## config.mk

```make
export PLATFORM = asap7
export DESIGN_NAME = bmp_load_ctrl
export DESIGN_NICKNAME = d
export VERILOG_FILES = /design/src/rtl/bmp_pkg.sv /design/src/rtl/bmp_load_ctrl_hdr_parse.sv /design/src/rtl/bmp_load_ctrl.sv
export SDC_FILE = /design/constraint.sdc
export NUM_CORES = 1
export LEC_CHECK = 0
export BUFFER_PORTS_ARGS = -buffer_cell BUFx4_ASAP7_75t_R
export CAP_MARGIN = 20
export CELL_PAD_IN_SITES_DETAIL_PLACEMENT = 1
export CELL_PAD_IN_SITES_GLOBAL_PLACEMENT = 2
export CORE_MARGIN = 1
export CORE_UTILIZATION = 48
export CORNER = WC
export CTS_BUF_LIST = BUFx8_ASAP7_75t_R
export DETAILED_ROUTE_END_ITERATION = 10
export PLACE_DENSITY = 0.88
export SETUP_SLACK_MARGIN = 5.0
export SYNTH_ARGS = -nofsm -noshare
export SYNTH_HDL_FRONTEND = slang
export SYNTH_SLANG_ARGS = --single-unit
```

## constraint.sdc

```tcl
# times in ps, capacitances in fF
create_clock -name clk -period 2890 [get_ports clk]
set_clock_uncertainty 10 [all_clocks]
set_input_delay 433.5 -clock clk [delete_from_list [all_inputs] [get_ports clk]]
set_output_delay 433.5 -clock clk [all_outputs]
set_load 2 [all_outputs]
```

## src/rtl/bmp_pkg.sv

```systemverilog
// Shared encodings and BMP header layout for the framebuffer loader.
package bmp_pkg;

  typedef enum logic [2:0] {
    S_IDLE, S_WAIT_FILE, S_HEADER, S_SKIP, S_PIXEL, S_PAD, S_DONE, S_ERR
  } state_t;

  localparam logic [2:0] ERR_NONE    = 3'd0;
  localparam logic [2:0] ERR_SIG     = 3'd1;
  localparam logic [2:0] ERR_SIZE    = 3'd2;
  localparam logic [2:0] ERR_BPP     = 3'd3;
  localparam logic [2:0] ERR_COMP    = 3'd4;
  localparam logic [2:0] ERR_OFFSET  = 3'd5;
  localparam logic [2:0] ERR_TIMEOUT = 3'd6;

  localparam logic [3:0] ST_IDLE    = 4'h0;
  localparam logic [3:0] ST_SD_OK   = 4'h1;
  localparam logic [3:0] ST_HEADER  = 4'h2;
  localparam logic [3:0] ST_LOADING = 4'h3;
  localparam logic [3:0] ST_DISPLAY = 4'h4;
  localparam logic [3:0] ST_ERROR   = 4'hE;

  localparam int unsigned OFS_OFFSET = 10;
  localparam int unsigned OFS_WIDTH  = 18;
  localparam int unsigned OFS_HEIGHT = 22;
  localparam int unsigned OFS_BPP    = 28;
  localparam int unsigned OFS_COMP   = 30;
  localparam int unsigned HDR_LEN    = 54;

  localparam logic [7:0] SIG0 = 8'h42;
  localparam logic [7:0] SIG1 = 8'h4D;

endpackage

```

## src/rtl/bmp_load_ctrl_hdr_parse.sv

```systemverilog
// bmp_hdr_parse: captures the 54-byte BMP header and reports the first failing check.
module bmp_hdr_parse
  import bmp_pkg::*;
#(
  parameter int H_ACTIVE = 640,
  parameter int V_ACTIVE = 480
) (
  input  logic        clk,
  input  logic        rstn,
  input  logic        clr,
  input  logic        cap,
  input  logic [31:0] byte_idx,
  input  logic [7:0]  data,
  output logic [31:0] offset,
  output logic        top_down,
  output logic [1:0]  pad,
  output logic        valid,
  output logic [2:0]  err_code
);

  logic [7:0]  sig0, sig1;
  logic [31:0] width, height, comp, abs_h;
  logic [15:0] bpp;
  logic [31:0] rel_ofs, rel_w, rel_h, rel_bpp, rel_comp;

  // Unsigned wrap makes bytes before a field look out of range.
  assign rel_ofs  = byte_idx - 32'(OFS_OFFSET);
  assign rel_w    = byte_idx - 32'(OFS_WIDTH);
  assign rel_h    = byte_idx - 32'(OFS_HEIGHT);
  assign rel_bpp  = byte_idx - 32'(OFS_BPP);
  assign rel_comp = byte_idx - 32'(OFS_COMP);

  always_ff @(posedge clk or negedge rstn) begin
    if (!rstn) begin
      sig0 <= '0; sig1 <= '0; offset <= '0; width <= '0;
      height <= '0; bpp <= '0; comp <= '0;
    end else if (clr) begin
      sig0 <= '0; sig1 <= '0; offset <= '0; width <= '0;
      height <= '0; bpp <= '0; comp <= '0;
    end else if (cap) begin
      if (byte_idx == 32'd0) sig0 <= data;
      if (byte_idx == 32'd1) sig1 <= data;
      if (rel_ofs  < 32'd4) offset[{rel_ofs[1:0], 3'b000} +: 8] <= data;
      if (rel_w    < 32'd4) width[{rel_w[1:0], 3'b000} +: 8]    <= data;
      if (rel_h    < 32'd4) height[{rel_h[1:0], 3'b000} +: 8]   <= data;
      if (rel_bpp  < 32'd2) bpp[{rel_bpp[0], 3'b000} +: 8]      <= data;
      if (rel_comp < 32'd4) comp[{rel_comp[1:0], 3'b000} +: 8]  <= data;
    end
  end

  assign abs_h    = height[31] ? (~height + 32'd1) : height;
  assign top_down = height[31];
  assign pad      = width[1:0];
  assign valid    = (err_code == ERR_NONE);

  always_comb begin
    err_code = ERR_NONE;
    if (sig0 != SIG0 || sig1 != SIG1)
      err_code = ERR_SIG;
    else if (width != 32'(H_ACTIVE) || abs_h != 32'(V_ACTIVE))
      err_code = ERR_SIZE;
    else if (bpp != 16'd24)
      err_code = ERR_BPP;
    else if (comp != 32'd0)
      err_code = ERR_COMP;
    else if (offset < 32'(HDR_LEN))
      err_code = ERR_OFFSET;
  end

endmodule

```

## src/rtl/bmp_load_ctrl.sv

```systemverilog
// bmp_load_ctrl: streams a 24-bit BMP from the SD reader into the framebuffer,
// validating the header and mapping rows to linear write addresses.
//
// state     | meaning
// IDLE      | waiting for start; status shows card readiness
// WAIT_FILE | armed, waiting for the reader to open the file
// HEADER    | capturing and validating bytes 0..53
// SKIP      | dropping bytes up to the pixel-data offset
// PIXEL     | assembling B,G,R triples into framebuffer writes
// PAD       | dropping row padding bytes
// DONE      | frame complete, held
// ERR       | load aborted, err_code held
module bmp_load_ctrl
  import bmp_pkg::*;
#(
  parameter int          H_ACTIVE       = 640,
  parameter int          V_ACTIVE       = 480,
  parameter int          ADDR_WIDTH     = 19,
  parameter int unsigned TIMEOUT_CYCLES = 50_000_000
) (
  input  logic                  clk,
  input  logic                  rstn,
  input  logic                  start,
  input  logic                  card_ok,
  input  logic                  file_found,
  input  logic                  outen,
  input  logic [7:0]            outbyte,
  output logic                  fb_we,
  output logic [ADDR_WIDTH-1:0] fb_addr,
  output logic [23:0]           fb_data,
  output logic                  busy,
  output logic                  done,
  output logic                  error,
  output logic [2:0]            err_code,
  output logic [3:0]            status
);

  localparam int TW = $clog2(TIMEOUT_CYCLES + 1);
  localparam logic [ADDR_WIDTH-1:0] H_STEP   = ADDR_WIDTH'(H_ACTIVE);
  localparam logic [ADDR_WIDTH-1:0] BASE_BU  = ADDR_WIDTH'((V_ACTIVE - 1) * H_ACTIVE);
  localparam logic [ADDR_WIDTH-1:0] COL_LAST = ADDR_WIDTH'(H_ACTIVE - 1);
  localparam logic [ADDR_WIDTH-1:0] ROW_LAST = ADDR_WIDTH'(V_ACTIVE - 1);
  localparam logic [ADDR_WIDTH-1:0] A_ONE    = ADDR_WIDTH'(1);

  state_t state, state_nx;

  logic [31:0]           byte_idx;
  logic [1:0]            phase, pad_cnt;
  logic [ADDR_WIDTH-1:0] col, row_cnt, row_base;
  logic [TW-1:0]         tmo_cnt;
  logic [7:0]            pix_b, pix_g;
  logic [3:0]            status_nx;

  logic [31:0] hdr_offset;
  logic        hdr_top_down, hdr_valid;
  logic [1:0]  hdr_pad;
  logic [2:0]  hdr_err;

  logic in_load, take, restart, hdr_last, row_end, frame_end, tmo_hit, load_fault;

  assign in_load    = (state == S_HEADER) || (state == S_SKIP) ||
                      (state == S_PIXEL)  || (state == S_PAD);
  assign take       = in_load && outen && file_found;
  assign restart    = start && ((state == S_IDLE) || (state == S_DONE) || (state == S_ERR));
  assign hdr_last   = (state == S_HEADER) && take && (byte_idx == 32'(HDR_LEN - 1));
  assign row_end    = (state == S_PIXEL) && take && (phase == 2'd2) && (col == COL_LAST);
  assign frame_end  = row_end && (row_cnt == ROW_LAST);
  assign tmo_hit    = in_load && !take && (tmo_cnt == TW'(1));
  assign load_fault = in_load && (!file_found || tmo_hit);

  bmp_hdr_parse #(.H_ACTIVE(H_ACTIVE), .V_ACTIVE(V_ACTIVE)) u_hdr (
    .clk      (clk),
    .rstn     (rstn),
    .clr      (restart),
    .cap      ((state == S_HEADER) && take),
    .byte_idx (byte_idx),
    .data     (outbyte),
    .offset   (hdr_offset),
    .top_down (hdr_top_down),
    .pad      (hdr_pad),
    .valid    (hdr_valid),
    .err_code (hdr_err)
  );

  always_ff @(posedge clk or negedge rstn) begin
    if (!rstn) begin
      state  <= S_IDLE;
      status <= ST_IDLE;
    end else begin
      state  <= state_nx;
      status <= status_nx;
    end
  end

  always_comb begin
    state_nx = state;
    case (state)
      S_IDLE:      if (start) state_nx = S_WAIT_FILE;
      S_WAIT_FILE: if (file_found) state_nx = S_HEADER;
      S_HEADER:
        if (hdr_last) begin
          if (!hdr_valid)                     state_nx = S_ERR;
          else if (hdr_offset == 32'(HDR_LEN)) state_nx = S_PIXEL;
          else                                state_nx = S_SKIP;
        end
      S_SKIP:      if (take && byte_idx == hdr_offset - 32'd1) state_nx = S_PIXEL;
      S_PIXEL:
        if (frame_end)                      state_nx = S_DONE;
        else if (row_end && hdr_pad != 2'd0) state_nx = S_PAD;
      S_PAD:       if (take && pad_cnt == 2'd1) state_nx = S_PIXEL;
      default:     if (start) state_nx = S_WAIT_FILE;
    endcase
    if (load_fault) state_nx = S_ERR;
  end

  always_comb begin
    busy  = (state == S_WAIT_FILE) || in_load;
    done  = (state == S_DONE);
    error = (state == S_ERR);
    case (state_nx)
      S_IDLE:                   status_nx = card_ok ? ST_SD_OK : ST_IDLE;
      S_WAIT_FILE, S_HEADER:    status_nx = ST_HEADER;
      S_SKIP, S_PIXEL, S_PAD:   status_nx = ST_LOADING;
      S_DONE:                   status_nx = ST_DISPLAY;
      default:                  status_nx = ST_ERROR;
    endcase
  end

  always_ff @(posedge clk or negedge rstn) begin
    if (!rstn) begin
      byte_idx <= '0; phase <= '0; pad_cnt <= '0; col <= '0; row_cnt <= '0;
      row_base <= '0; tmo_cnt <= '0; pix_b <= '0; pix_g <= '0;
      fb_we <= 1'b0; fb_addr <= '0; fb_data <= '0; err_code <= ERR_NONE;
    end else begin
      fb_we <= 1'b0;
      if (restart) begin
        byte_idx <= '0; phase <= '0; pad_cnt <= '0; col <= '0; row_cnt <= '0;
        row_base <= '0; tmo_cnt <= '0; err_code <= ERR_NONE;
      end else begin
        if ((state == S_WAIT_FILE && file_found) || take)
          tmo_cnt <= TW'(TIMEOUT_CYCLES);
        else if (in_load && tmo_cnt != '0)
          tmo_cnt <= tmo_cnt - TW'(1);
        if (take) byte_idx <= byte_idx + 32'd1;
        if (hdr_last) row_base <= hdr_top_down ? '0 : BASE_BU;
        if (state == S_PIXEL && take) begin
          case (phase)
            2'd0: begin pix_b <= outbyte; phase <= 2'd1; end
            2'd1: begin pix_g <= outbyte; phase <= 2'd2; end
            default: begin
              fb_we   <= 1'b1;
              fb_data <= {outbyte, pix_g, pix_b};
              fb_addr <= row_base + col;
              phase   <= 2'd0;
              if (col == COL_LAST) begin
                col      <= '0;
                row_cnt  <= row_cnt + A_ONE;
                row_base <= hdr_top_down ? row_base + H_STEP : row_base - H_STEP;
                pad_cnt  <= hdr_pad;
              end else begin
                col <= col + A_ONE;
              end
            end
          endcase
        end
        if (state == S_PAD && take) pad_cnt <= pad_cnt - 2'd1;
        if (state_nx == S_ERR && state != S_ERR)
          err_code <= load_fault ? ERR_TIMEOUT : hdr_err;
      end
    end
  end

endmodule

```

# [Word-level counts from Yosys, hierarchy flattened]
# Index checks and enable logic that the tools add are counted.
# Widths: inputs -> output; s select.
[word_totals] regBits=349
[classes] reduce_logical=70 n_shift=10 n_bitwise=3 muxes=79 n_addsub=20 eq_ne=32 order_cmp=6
[ops] op="$mux 32" n=15
[ops] op="$mux 19" n=15
[ops] op="$bwmux 32" n=4
[ops] op="$lt 32x3->1 const B" n=4
[ops] op="$shift 8x7->32 const A" n=4
[ops] op="$shiftx 8x7->32" n=4
[ops] op="$sub 32x5->32 const B" n=4
[ops] op="$mux 26" n=3
[ops] op="$add 32x1->32 const B" n=2
[ops] op="$eq 32x6->1 const B" n=2
[ops] op="$mux 3" n=18
[ops] op="$mux 16" n=3
[ops] op="$mux 8" n=6
[ops] op="$add 19x1->19 const B" n=2
[ops] op="$eq 32x1->1 const B" n=1
[ops] op="$eq 32x32->1" n=1
[ops] op="$logic_not 32->1" n=1
[ops] op="$lt 32x2->1 const B" n=1
[ops] op="$lt 32x6->1 const B" n=1
[ops] op="$ne 32x10->1 const B" n=1
[ops] op="$ne 32x9->1 const B" n=1
[ops] op="$not 32->32" n=1
[ops] op="$reduce_bool 32->1" n=1
[ops] op="$sub 32x1->32 const B" n=1
[ops] op="other kinds (42)" n=124

# [Depth between registers and ports, before layout]
# Gate-level depths: netlist of the first run.
[depth] ltp_word=18 depth_mapped=20 depth_no_buf=19

# [Hierarchy]
# A second synthesis of the first run with hierarchy kept.
[hier_totals] hier_cells=2520 hier_area_um2=339.306
[by_module_without_submodules] mod="bmp_load_ctrl" cells_each=1240 instances=1 area_each_um2=173.196
[by_module_without_submodules] mod="bmp_hdr_parse" cells_each=1280 instances=1 area_each_um2=166.110

# [Worst setup path before layout of the first run]
# OpenSTA, ideal clock, no wires.
[synth_timing] kind="input-to-reg" startpoint="in file_found" endpoint="reg byte_idx[30]" t_required_ps=2846.7 stages=11 arrival_time_ps=1182.1 setup_slack_ps=1664.6 n_path_buf=0 setup_ps=33.3 path_cell_list="NAND2x1 -> OR5x2 -> OR5x2 -> OR5x2 -> OR4x2 -> OR5x2 -> OR3x1 -> OR3x1 -> OR2x2 -> XOR2x2 -> AND2x4"
[synth_between] elab_chain_len=2
[synth_lines] element="from (decl)" line="bmp_load_ctrl.sv:25" text="input logic file_found,"
[synth_lines] element="$logic_and 1x1->1" line="bmp_load_ctrl.sv:63" text="assign take = in_load && outen && file_found;"
[synth_lines] element="$reduce_bool 2->1 (no line)"
[synth_lines] element="to (signal assigned)" line="bmp_load_ctrl.sv:144" text="if (take) byte_idx <= byte_idx + 32'd1;"
[synth_lines] element="to (decl)" line="bmp_load_ctrl.sv:47" text="logic [31:0] byte_idx;"
# Every way passes these cells.
# A chain may end at the register's enable or synchronous reset.

# [Worst setup path after layout of the first run]
[layout_timing] startpoint="in file_found" endpoint="reg err_code[0]"
[layout_between] elab_chain_len=12
[layout_lines] element="$logic_and 1x1->1" line="bmp_load_ctrl.sv:63"
[layout_lines] element="$logic_and 1x1->1 (3 in series)" line="bmp_load_ctrl.sv:66" text="assign row_end = (state == S_PIXEL) && take && (phase == 2'd2) && (col == COL_LAST);"
[layout_lines] element="$logic_and 1x1->1" line="bmp_load_ctrl.sv:109" text="else if (row_end && hdr_pad != 2'd0) state_nx = S_PAD;"
[layout_lines] element="$mux 3" line="bmp_load_ctrl.sv:109"
[layout_lines] element="$mux 3" line="bmp_load_ctrl.sv:108" text="if (frame_end) state_nx = S_DONE;"
[layout_lines] element="$pmux 3 s5" line="bmp_load_ctrl.sv:97" text="case (state)"
[layout_lines] element="$mux 3" line="bmp_load_ctrl.sv:113" text="if (load_fault) state_nx = S_ERR;"
[layout_lines] element="$eq 3x3->1" line="bmp_load_ctrl.sv:167" text="if (state_nx == S_ERR && state != S_ERR)"
[layout_lines] element="$logic_and 1x1->1" line="bmp_load_ctrl.sv:167"
[layout_lines] element="$reduce_bool 2->1 (no line)"
[layout_lines] element="to (signal assigned)" line="bmp_load_ctrl.sv:168" text="err_code <= load_fault ? ERR_TIMEOUT : hdr_err;"
[layout_lines] element="to (decl)" line="bmp_load_ctrl.sv:34" text="output logic [2:0] err_code,"
# Parallel ways exist; a longest one is shown, timed or not. The select of a mux whose other input is x is not followed.

==> reports/qor_table.md, run 1 <==
| Quantity | This run | Unit |
| --- | --- | --- |
| Result of the run | finished, final reports clean | - |
| Count of boundary I/O pins | 68 | - |
| Average wire per standard cell | 2.608 | um |
| Capturing point of the worst reg2reg path | byte_idx[30]$_DFFE_PN0P_ | - |
| Number of hold buffers added after CTS | 0 | - |
| Unique masters post-synth | 51 | - |
| Drt via density | 7.852 | - |
| Share of the synthesized netlist area taken by xor and xnor gates | 7.238 | % |
| Fillers | 4431 | - |
| Maximum number of pins on one net before global-route repair | 85 | - |
| Category of the worst setup path launch point | input pin | - |
| Quantity of I/O buffers inserted on ports | 67 | - |
| Sequential cell area | 132.3 | um^2 |
| Max Transition Viols Final | 0 | - |
| Clock-pin slew on the worst setup and hold paths | 20 | ps |
| Area of the multi-input gates | 166.8 | um^2 |
| DP Cell Count | 2789 | - |
| Placeable Area | 660.7 | um^2 |
| Root buf cell | BUFx8 | - |
| TritonCTS clock tree | done | - |
| Post-Syn Instances | 2295 | - |
| Layout area overhead | 8.772 | % |
| First-iteration detailed-routing DRC count | 595 | - |
| Synthesis Warnings | 1 | - |
| Buffers & Inverters on Critical Path | 3 | - |
| All-layer global routing usage | 11.53 | % |
| Maximum clock frequency | 0.8153 | GHz |
| Maximum buffer depth of the clock tree | 3 | - |
| Starting density of the core | 48.32 | % |
| Crit-path slowest cell | INVx3 | - |
| # resized after CTS | 0 | - |
| Number of cells on the worst reg-to-reg path | 11 | - |
| Final weighted congestion of routability-driven global placement | 0.6043 | - |
| Maxcap violations | 0 | - |
| FF-to-FF Start | state[2]$_DFF_PN0_ | - |
| Endpoints failing hold | 0 | - |
| DRC Markers | 0 | - |
| PwrDens | 1470 | nW/um^2 |
| R2r setup slk | 1831 | ps |
| Dominant combinational cell family by area after synthesis | simple AND/OR/NAND/NOR gates | - |
| CP required | 2972 | ps |
| Mapped cell area | 319.3 | um^2 |
| Arithmetic-cell share of the synthesized area counting full adders, half adders and majority gates | 0.8129 | % |
| Width of the die | 27.79 | um |
| Compound-Gate Fraction of Synth Area | 16.65 | % |
| Hold Crit Class | reg -> reg | - |
| Num CTS Buffers | 45 | - |
| Final number of setup-violating endpoints | 0 | - |
| Insertion delay to the later sink of the worst-skew pair | 126 | ps |
| Largest delay contributor family on the critical path | simple AND/OR/NAND/NOR gates | - |
| Final hold slack | 73.13 | ps |
| Setup WS post-layout | 1664 | ps |
| Crit. End Element | flop | - |
| Sequential element share of the synthesized area | 41.44 | % |
| Average footprint of a synthesized cell | 0.1391 | um^2 |
| Die area | 772.3 | um^2 |
| Overall via count from detail_route | 22500 | - |
| Drt total wl | 7474 | um |
| Crit Path Category | in -> reg | - |
| Height of the die | 27.79 | um |
| Depth of the CTS H-tree | 2 | - |
| Crit path DAT | 1308 | ps |
| Max incr delay on CP | 101 | ps |
| First-pass GRT wire length | 11540 | um |
| Seq cells post-synth | 349 | - |
| Number of cells on the worst hold path | 1 | - |
| Pre-Repair DR Iteration Count | 5 | - |
| TNS Setup | 0 | ps |
| Fraction of synthesis flops using an asynchronous set or reset pin | 100.0 | % |
| Final HPWL from detailed placement | 5364 | um |
| Remaining global-route overflow | 0 | - |
| Tightest slew margin relative to the limit | 13.55 | % |
| Number of post-CTS setup repair buffers | 0 | - |
| Largest fanout on the critical path | 40 | - |
| Slew @ Worst Pin | 276.6 | ps |
| Vias in the first global route | 20770 | - |
| Worst hold path endpoint | u_hdr.bpp[10]$_DFFE_PN0P_ | - |
| Total Nets Final | 2617 | - |
| Prevailing post-synth register cell | DFFASRHQNx1 | - |
| Final cell count without fillers | 2866 | - |
| Num rows | 95 | - |
| Number of diodes | 0 | - |
| Tmin final | 1226 | ps |
| Cells along the critical path | BUFx4 -> NAND2x1 -> OR4x2 -> OR2x2 -> INVx3 -> AND4x1 -> BUFx2 -> AND4x1 -> OR3x1 -> OR5x1 -> OA33x2 -> AO21x1 -> OA211x2 -> NAND2x1 -> OA211x2 | - |
| Fraction of final layout cells sized beyond drive strength 1 | 25.34 | % |
| Lkg Pwr | 3794 | nW |
| Post-DRT Antenna Nets | 0 | - |
| Peak VDD IR | 0.5240 | mV |
| Number of sinks on the clock net | 349 | - |
| Final cycle utilization of the critical path | 42.44 | % |
| Setup repair after global routing missed its margin | false | - |
| Hold Path Origin | u_hdr.bpp[10]$_DFFE_PN0P_ | - |
| Worst Setup Slack post-DPL | 1540 | ps |
| Share of synthesized cell area in and, or, nand and nor gates | 27.53 | % |
cells in the final DEF, fill, tap and decap left out, drive strengths merged, types with 125 or more instances in the layout:
| cell | instances |
|---|---|
| AND2 | 128 |
| NOR2 | 190 |
| AO21 | 231 |
| INV | 184 |
| AND3 | 173 |
| TIEHI | 349 |
| DFFASRHQN | 349 |
| OA21 | 125 |
| BUF | 136 |
| NAND2 | 131 |
per-layer routing:
| metal | wire length, um | vias to the layer above | track usage [%] | share of wire, % |
|---|---|---|---|---|
| M7 | 0 | - | 0 | 0 |
| M6 | 0 | 0 | 0 | 0 |
| M5 | 128 | 0 | 1.661 | 1.7 |
| M4 | 708 | 101 | 2.512 | 9.5 |
| M3 | 3804 | 1184 | 24.26 | 51 |
| M2 | 2832 | 13020 | 27.75 | 38 |
| M1 | - | 8196 | - | - |
per-stage QoR:
stage / total power [mW] / util [%] / cell area (um^2)
2_1_floorplan: 0.3865 / - / 334.5
3_3_place_gp: 0.4154 / 50.96 / 336.7
3_5_place_dp: 0.4189 / 50.96 / 336.7
4_1_cts: 0.5107 / 52.56 / 347.3
5_1_grt: 0.5305 / 52.56 / 347.3
6_report: 0.5107 / 52.56 / 347.3
worst max-delay path by stage:
stage,start,to,slack (ps),depth (start not counted)
after floorplan,file_found,byte_idx[30]$_DFFE_PN0P_,1665,11
after global placement,file_found,err_code[0]$_DFFE_PN0P_,1552,15
after detailed placement,file_found,err_code[0]$_DFFE_PN0P_,1540,15
after CTS,file_found,err_code[0]$_DFFE_PN0P_,1673,15
after global routing,file_found,err_code[0]$_DFFE_PN0P_,1639,15
final,file_found,err_code[0]$_DFFE_PN0P_,1664,15
kinds of logic (layout without fill, tap and decap cells):
family,count (synthesis),in the layout
and+or+nand+nor,943,943
DFF,349,349
xor gates and xnor gates,144,144
other,1,349
adders and majority gates,17,17
buffers and inverters,335,320
AOI/OAI and AO/OA,506,506
power breakdown:
part	switching, mW	internal [mW]
registers	0.0356	0.128
logic	0.123	0.129
clock network	0.0407	0.0499
synth_stat cells, types with 10 or more instances:
master	n	share of area [%]
OR3x1	59	1.6
OR5x1	14	0.51
AO21x1	231	6.3
AND3x1	172	4.7
OA21x2	125	4.0
MAJx2	12	0.49
DFFASRHQNx1	349	41
BUFx2	166	3.8
XOR2x2	52	2.6
NAND3x1	10	0.50
OR2x2	43	1.2
AND2x2	127	3.5
OR4x1	19	0.61
AOI21x1	18	0.66
NOR2x1	190	5.2
OA211x2	38	1.4
AND5x1	56	2.0
XNOR2x2	91	4.6
AND4x1	105	3.4
NAND2x1	131	3.6
OAI22x1	15	0.68
INVx1	160	2.2
OAI21x1	31	1.1
sequential cells by signal, indices dropped and copies added (netlist names), 24 cells and up:
signal / flops
byte_idx: 32
fb_data: 24
tmo_cnt: 26
u_hdr.comp: 32
u_hdr.height: 32
u_hdr.offset: 32
u_hdr.width: 32
layout make-up:
type,count,share of cell area [%]
tap,238,1.998
timing repair buffer,83,2.427
sequential,349,38.10
clock buffer,53,2.670
multi-input combinational,1610,48.02
tie,349,4.396
clock inverter,24,0.3737
inverter,160,2.024
Note: power is estimated with default switching activity, not from simulation.
==> inputs of run 2 (changes only) <==
CORE_UTILIZATION = 44   (was 48)
PLACE_DENSITY = 0.81   (was 0.88)
clock period = 1140 ps   (was 2890 ps; I/O delays follow)
==> run 2 against run 1 <==
Against the previous run: routed wire length rose by 2.9%; largest power group unchanged; design area is 0.63% higher; register-to-register slack got worse by 1700 ps; count of clock-buffer cells in the layout rose by 6; combinational power rose to 2.5 times the previous value; utilization decreased by 3.9 points.
==> reports/qor_table.md, run 2 (same netlist as run 1, synthesis figures left out) <==
| Quantity | This run | Unit |
| --- | --- | --- |
| Height of the die | 28.94 | um |
| Num rows | 99 | - |
| Overall via count from detail_route | 22820 | - |
| Maximum buffer depth of the clock tree | 3 | - |
| Layout area overhead | 9.457 | % |
| Placed standard-cell area | 337.7 | um^2 |
| Slew @ Worst Pin | 255.0 | ps |
| Insertion delay to the later sink of the worst-skew pair | 128 | ps |
| TritonCTS clock tree | done | - |
| Number of post-CTS setup repair buffers | 0 | - |
| Category of the worst setup path launch point | flop | - |
| Crit. End Element | flop | - |
| First-pass GRT wire length | 11760 | um |
| Endpoints failing hold | 0 | - |
| Drt total wl | 7692 | um |
| Commonest cells after routing, fill and taps aside | DFFASRHQNx1 (349), TIEHIx1 (349), AO21x1 (231), NOR2x1 (190), INVx1 (179) | - |
| Number of diodes | 0 | - |
| Clock-pin slew on the worst setup and hold paths | 22 | ps |
| Tmin final | 974.6 | ps |
| Final HPWL from detailed placement | 5467 | um |
| Average wire per standard cell | 2.658 | um |
| All-layer global routing usage | 10.86 | % |
| Fraction of final layout cells sized beyond drive strength 1 | 25.59 | % |
| Largest fanout on the critical path | 7 | - |
| Remaining global-route overflow | 0 | - |
| DRC Markers | 0 | - |
| Final weighted congestion of routability-driven global placement | 0.6013 | - |
| Max incr delay on CP | 110 | ps |
| Number of cells on the worst reg-to-reg path | 11 | - |
| Pre-Repair DR Iteration Count | 4 | - |
| Cell mode on critical path | OR5x2 | - |
| Crit Path Category | reg -> reg | - |
| Final hold slack | 19.45 | ps |
| Final cycle utilization of the critical path | 85.49 | % |
| Fillers | 4670 | - |
| Final cell area excluding filler cells | 349.5 | um^2 |
| Placeable Area | 718.8 | um^2 |
| Count of boundary I/O pins | 68 | - |
| Number of hold buffers added after CTS | 0 | - |
| Depth of the CTS H-tree | 2 | - |
| Result of the run | finished, final reports clean | - |
| Lkg Pwr | 3829 | nW |
| # resized after CTS | 0 | - |
| Width of the die | 28.94 | um |
| Maxcap violations | 0 | - |
| Total Nets Final | 2627 | - |
| Crit path DAT | 1059 | ps |
| Hold Crit Class | in -> async | - |
| TNS Setup | 0 | ps |
| First-iteration detailed-routing DRC count | 496 | - |
| Peak VDD IR | 1.398 | mV |
| Die area | 837.4 | um^2 |
| Vias in the first global route | 20950 | - |
| FF-to-FF Start | state[1]$_DFF_PN0_ | - |
| Quantity of I/O buffers inserted on ports | 67 | - |
| Post-DRT Antenna Nets | 0 | - |
| PwrDens | 3749 | nW/um^2 |
| Largest delay contributor family on the critical path | simple AND/OR/NAND/NOR gates | - |
| Buffers & Inverters on Critical Path | 0 | - |
| Number of sinks on the clock net | 349 | - |
| Starting density of the core | 44.42 | % |
| Crit-path slowest cell | OR5x2 | - |
| CP required | 1224 | ps |
| Max Transition Viols Final | 0 | - |
| Capturing point of the worst reg2reg path | byte_idx[30]$_DFFE_PN0P_ | - |
| Cells along the critical path | XNOR2x1 -> OR5x2 -> OR5x2 -> OR5x2 -> OR4x2 -> OR5x2 -> OR3x1 -> OR3x1 -> OR2x2 -> XOR2x2 -> AND2x4 | - |
| Maximum number of pins on one net before global-route repair | 84 | - |
| Tightest slew margin relative to the limit | 20.31 | % |
| R2r setup slk | 165 | ps |
| Num CTS Buffers | 47 | - |
| Final number of setup-violating endpoints | 0 | - |
| Drt via density | 7.884 | - |
| Maximum clock frequency | 1.026 | GHz |
| Root buf cell | BUFx8 | - |
| Setup repair after global routing missed its margin | false | - |
==> run 2: routing by layer <==
metal	wire length, um	global-route usage (%)	up-vias	share of wire [%]
M7	0	0	-	0
M2	3079	26.75	13400	40
M4	580	1.942	104	7.5
M1	-	-	8223	-
M3	3913	22.76	1091	51
M6	0	0	0	0
M5	119	1.464	0	1.5
==> run 2: area by class of cell <==
cell class              count  area [um^2]  area share [%]
clock buffers              59        10.32           2.954
clock inverters            28        1.487          0.4255
inverters                 160        7.028           2.011
multi-input cells        1610        166.8           47.72
flip-flops and latches    349        132.3           37.86
well taps                 248        7.232           2.069
tie cells                 349        15.27           4.368
repair buffers             91        9.083           2.599
==> run 2: metrics by stage <==
stage	utilization (%)	instances	worst slack, ps	power, mW
final	48.62	2894	165.4	1.310
after global routing	48.62	2894	148.1	1.360
after CTS	48.62	2894	172.2	1.311
after detailed placement	46.97	2807	86.85	1.059
after global placement	46.97	2807	89.89	1.049
after floorplan	-	2643	177.1	0.9741
==> run 2: worst max-delay path by stage <==
stage | start | end | cells after the start
after global placement | outen | byte_idx[30]$_DFFE_PN0P_ | 12
after floorplan | file_found | byte_idx[30]$_DFFE_PN0P_ | 11
after global routing | state[1]$_DFF_PN0_ | byte_idx[30]$_DFFE_PN0P_ | 11
after detailed placement | outen | byte_idx[30]$_DFFE_PN0P_ | 12
after CTS | state[1]$_DFF_PN0_ | byte_idx[30]$_DFFE_PN0P_ | 11
final | state[1]$_DFF_PN0_ | byte_idx[30]$_DFFE_PN0P_ | 11
==> run 2: where the power goes <==
part	switching, mW	internal, mW	leakage [nW]	total [mW]
combinational	0.319	0.328	2910	0.650
clock	0.108	0.141	211	0.249
sequential	0.0859	0.325	710	0.411
==> inputs of run 3 (changes only) <==
PLACE_DENSITY = not set   (was 0.81)
PLACE_DENSITY_LB_ADDON = 0.1   (was not set)
==> run 3 against run 2 <==
Against the previous run: setup slack got worse by 42 ps; register-to-register slack got worse by 42 ps; maximum frequency fell by 4.2%; power rose by 0.72%; hold slack improved by 0.069 ps; cell count barely moved; sequential power barely moved; routed wire length rose by 1.4%; critical endpoint unchanged; largest cell class unchanged.
==> reports/qor_table.md, run 3 (same netlist as run 1, synthesis figures left out) <==
| Quantity | This run | Unit |
| --- | --- | --- |
| PwrDens | 3770 | nW/um^2 |
| Drt via density | 7.886 | - |
| Slew @ Worst Pin | 238.2 | ps |
| Drt total wl | 7797 | um |
| Hold Crit Class | in -> async | - |
| Largest delay contributor family on the critical path | simple AND/OR/NAND/NOR gates | - |
| Max Transition Viols Final | 0 | - |
| CP required | 1225 | ps |
| All-layer global routing usage | 11.06 | % |
| DRC Markers | 0 | - |
| Maximum clock frequency | 0.9832 | GHz |
| Maximum buffer depth of the clock tree | 3 | - |
| Sw Ratio | 38.99 | % |
| Maxcap violations | 0 | - |
| Post-DRT Antenna Nets | 0 | - |
| Num rows | 99 | - |
| # resized after CTS | 0 | - |
| Insertion delay to the later sink of the worst-skew pair | 129 | ps |
| Count of boundary I/O pins | 68 | - |
| Final hold slack | 19.52 | ps |
| Clock-pin slew on the worst setup and hold paths | 22 | ps |
| Height of the die | 28.94 | um |
| First-iteration detailed-routing DRC count | 614 | - |
| Overall via count from detail_route | 22830 | - |
| Commonest cells after routing, fill and taps aside | DFFASRHQNx1 (349), TIEHIx1 (349), AO21x1 (231), NOR2x1 (190), INVx1 (174) | - |
| Remaining global-route overflow | 0 | - |
| TritonCTS clock tree | done | - |
| R2r setup slk | 123 | ps |
| Worst Setup Slack post-DPL | 88.40 | ps |
| Final number of setup-violating endpoints | 0 | - |
| Endpoints failing hold | 0 | - |
| Final weighted congestion of routability-driven global placement | 0.5850 | - |
| Placeable Area | 718.8 | um^2 |
| Depth of the CTS H-tree | 2 | - |
| Number of cells on the worst reg-to-reg path | 11 | - |
| Power spent charging and discharging nets | 0.5145 | mW |
| Total Nets Final | 2628 | - |
| Number of sinks on the clock net | 349 | - |
| Vias in the first global route | 20740 | - |
| Pre-Repair DR Iteration Count | 4 | - |
| Starting density of the core | 44.42 | % |
| Tightest slew margin relative to the limit | 25.56 | % |
| First-pass GRT wire length | 11870 | um |
| Seq pwr share | 31.3 | % |
| Crit path DAT | 1102 | ps |
| Setup WS post-layout | 123.0 | ps |
| Fillers | 4718 | - |
| Number of diodes | 0 | - |
| TNS Setup | 0 | ps |
| Largest fanout on the critical path | 9 | - |
| Layout area overhead | 9.640 | % |
| Peak VDD IR | 1.337 | mV |
| Maximum number of pins on one net before global-route repair | 80 | - |
| Category of the worst setup path launch point | flop | - |
| Max incr delay on CP | 141 | ps |
| Num CTS Buffers | 47 | - |
| Crit-path slowest cell | DFFASRHQNx1 | - |
| FF-to-FF Start | state[1]$_DFF_PN0_ | - |
| Buffers & Inverters on Critical Path | 0 | - |
| Average wire per standard cell | 2.693 | um |
| Die area | 837.4 | um^2 |
| Clk network pwr share | 19.5 | % |
| Crit Path Category | reg -> reg | - |
| Final cycle utilization of the critical path | 89.21 | % |
| Quantity of I/O buffers inserted on ports | 67 | - |
| Capturing point of the worst reg2reg path | byte_idx[30]$_DFFE_PN0P_ | - |
| Crit. End Element | flop | - |
| Part of the total power dissipated in combinational logic | 49.2 | % |
| Number of hold buffers added after CTS | 0 | - |
| Tmin final | 1017 | ps |
| Width of the die | 28.94 | um |
| Setup repair after global routing missed its margin | false | - |
| Result of the run | finished, final reports clean | - |
| Number of post-CTS setup repair buffers | 0 | - |
| Cells along the critical path | XNOR2x1 -> OR5x2 -> OR5x2 -> OR5x2 -> OR4x2 -> OR5x2 -> OR3x1 -> OR3x1 -> OR2x2 -> XOR2x2 -> AND2x4 | - |
| Internal cell power | 0.8013 | mW |
| Cell mode on critical path | OR5x2 | - |
| Lkg Pwr | 3842 | nW |
| Fraction of final layout cells sized beyond drive strength 1 | 25.80 | % |
| Final HPWL from detailed placement | 5584 | um |
| Root buf cell | BUFx8 | - |
-- run 3: changes by cell type in the layout (fill, tap and decap cells not counted), sizes merged --
cell,before,now
BUF,150,155
INV,188,184
-- run 3: power groups by stage --
stage          clock [mW]  combinational, mW  sequential, mW
6_report            0.258              0.649           0.413
2_1_floorplan           0              0.587           0.387
3_5_place_dp            0              0.644           0.416
3_3_place_gp            0              0.636           0.415
5_1_grt             0.273              0.679           0.419
4_1_cts             0.262              0.647           0.413
-- run 3: final cells by class --
type	count	area, um^2	share of cell area (%)
inverter	160	7.028	2.008
clock inverter	24	1.298	0.3707
tie	349	15.27	4.361
timing repair buffer	92	9.156	2.616
tap	248	7.232	2.066
clock buffer	63	11.02	3.149
multi-input combinational	1610	166.8	47.64
sequential	349	132.3	37.79
-- run 3: worst reg2reg max path, stage delays in order, from the launching register on --
cell	delay, ps
DFFASRHQNx1	141
XNOR2x1	67
OR5x2	106
OR5x2	111
OR5x2	108
OR4x2	95
OR5x2	107
OR3x1	58
OR3x1	55
OR2x2	48
XOR2x2	55
AND2x4	27
-- run 3: metrics by stage --
step           area [um^2]  total power [mW]  utilization (%)  std cells
2_1_floorplan        334.5            0.9741                -       2643
3_3_place_gp         337.7             1.051            46.98       2808
3_5_place_dp         337.7             1.060            46.98       2808
4_1_cts              350.1             1.321            48.70       2895
5_1_grt              350.1             1.371            48.70       2895
6_report             350.1             1.320            48.70       2895
-- run 3: worst max-delay path by stage --
stage / from / end / slack (ps) / cells after the start
finish: state[1]$_DFF_PN0_ / byte_idx[30]$_DFFE_PN0P_ / 123 / 11
global route: state[1]$_DFF_PN0_ / byte_idx[30]$_DFFE_PN0P_ / 102 / 11
CTS: state[1]$_DFF_PN0_ / byte_idx[30]$_DFFE_PN0P_ / 125 / 11
detailed placement: outen / byte_idx[30]$_DFFE_PN0P_ / 88 / 12
global placement: outen / byte_idx[30]$_DFFE_PN0P_ / 90 / 12
floorplan: file_found / byte_idx[30]$_DFFE_PN0P_ / 177 / 11
-- run 3: layer usage --
metal | routed length (um) | global-route usage, % | up-vias
M7 | 0 | 0 | -
M5 | 130 | 1.521 | 0
M2 | 3110 | 27.08 | 13380
M3 | 3947 | 23.13 | 1110
M6 | 0 | 0 | 0
M4 | 608 | 2.159 | 120
M1 | - | - | 8226
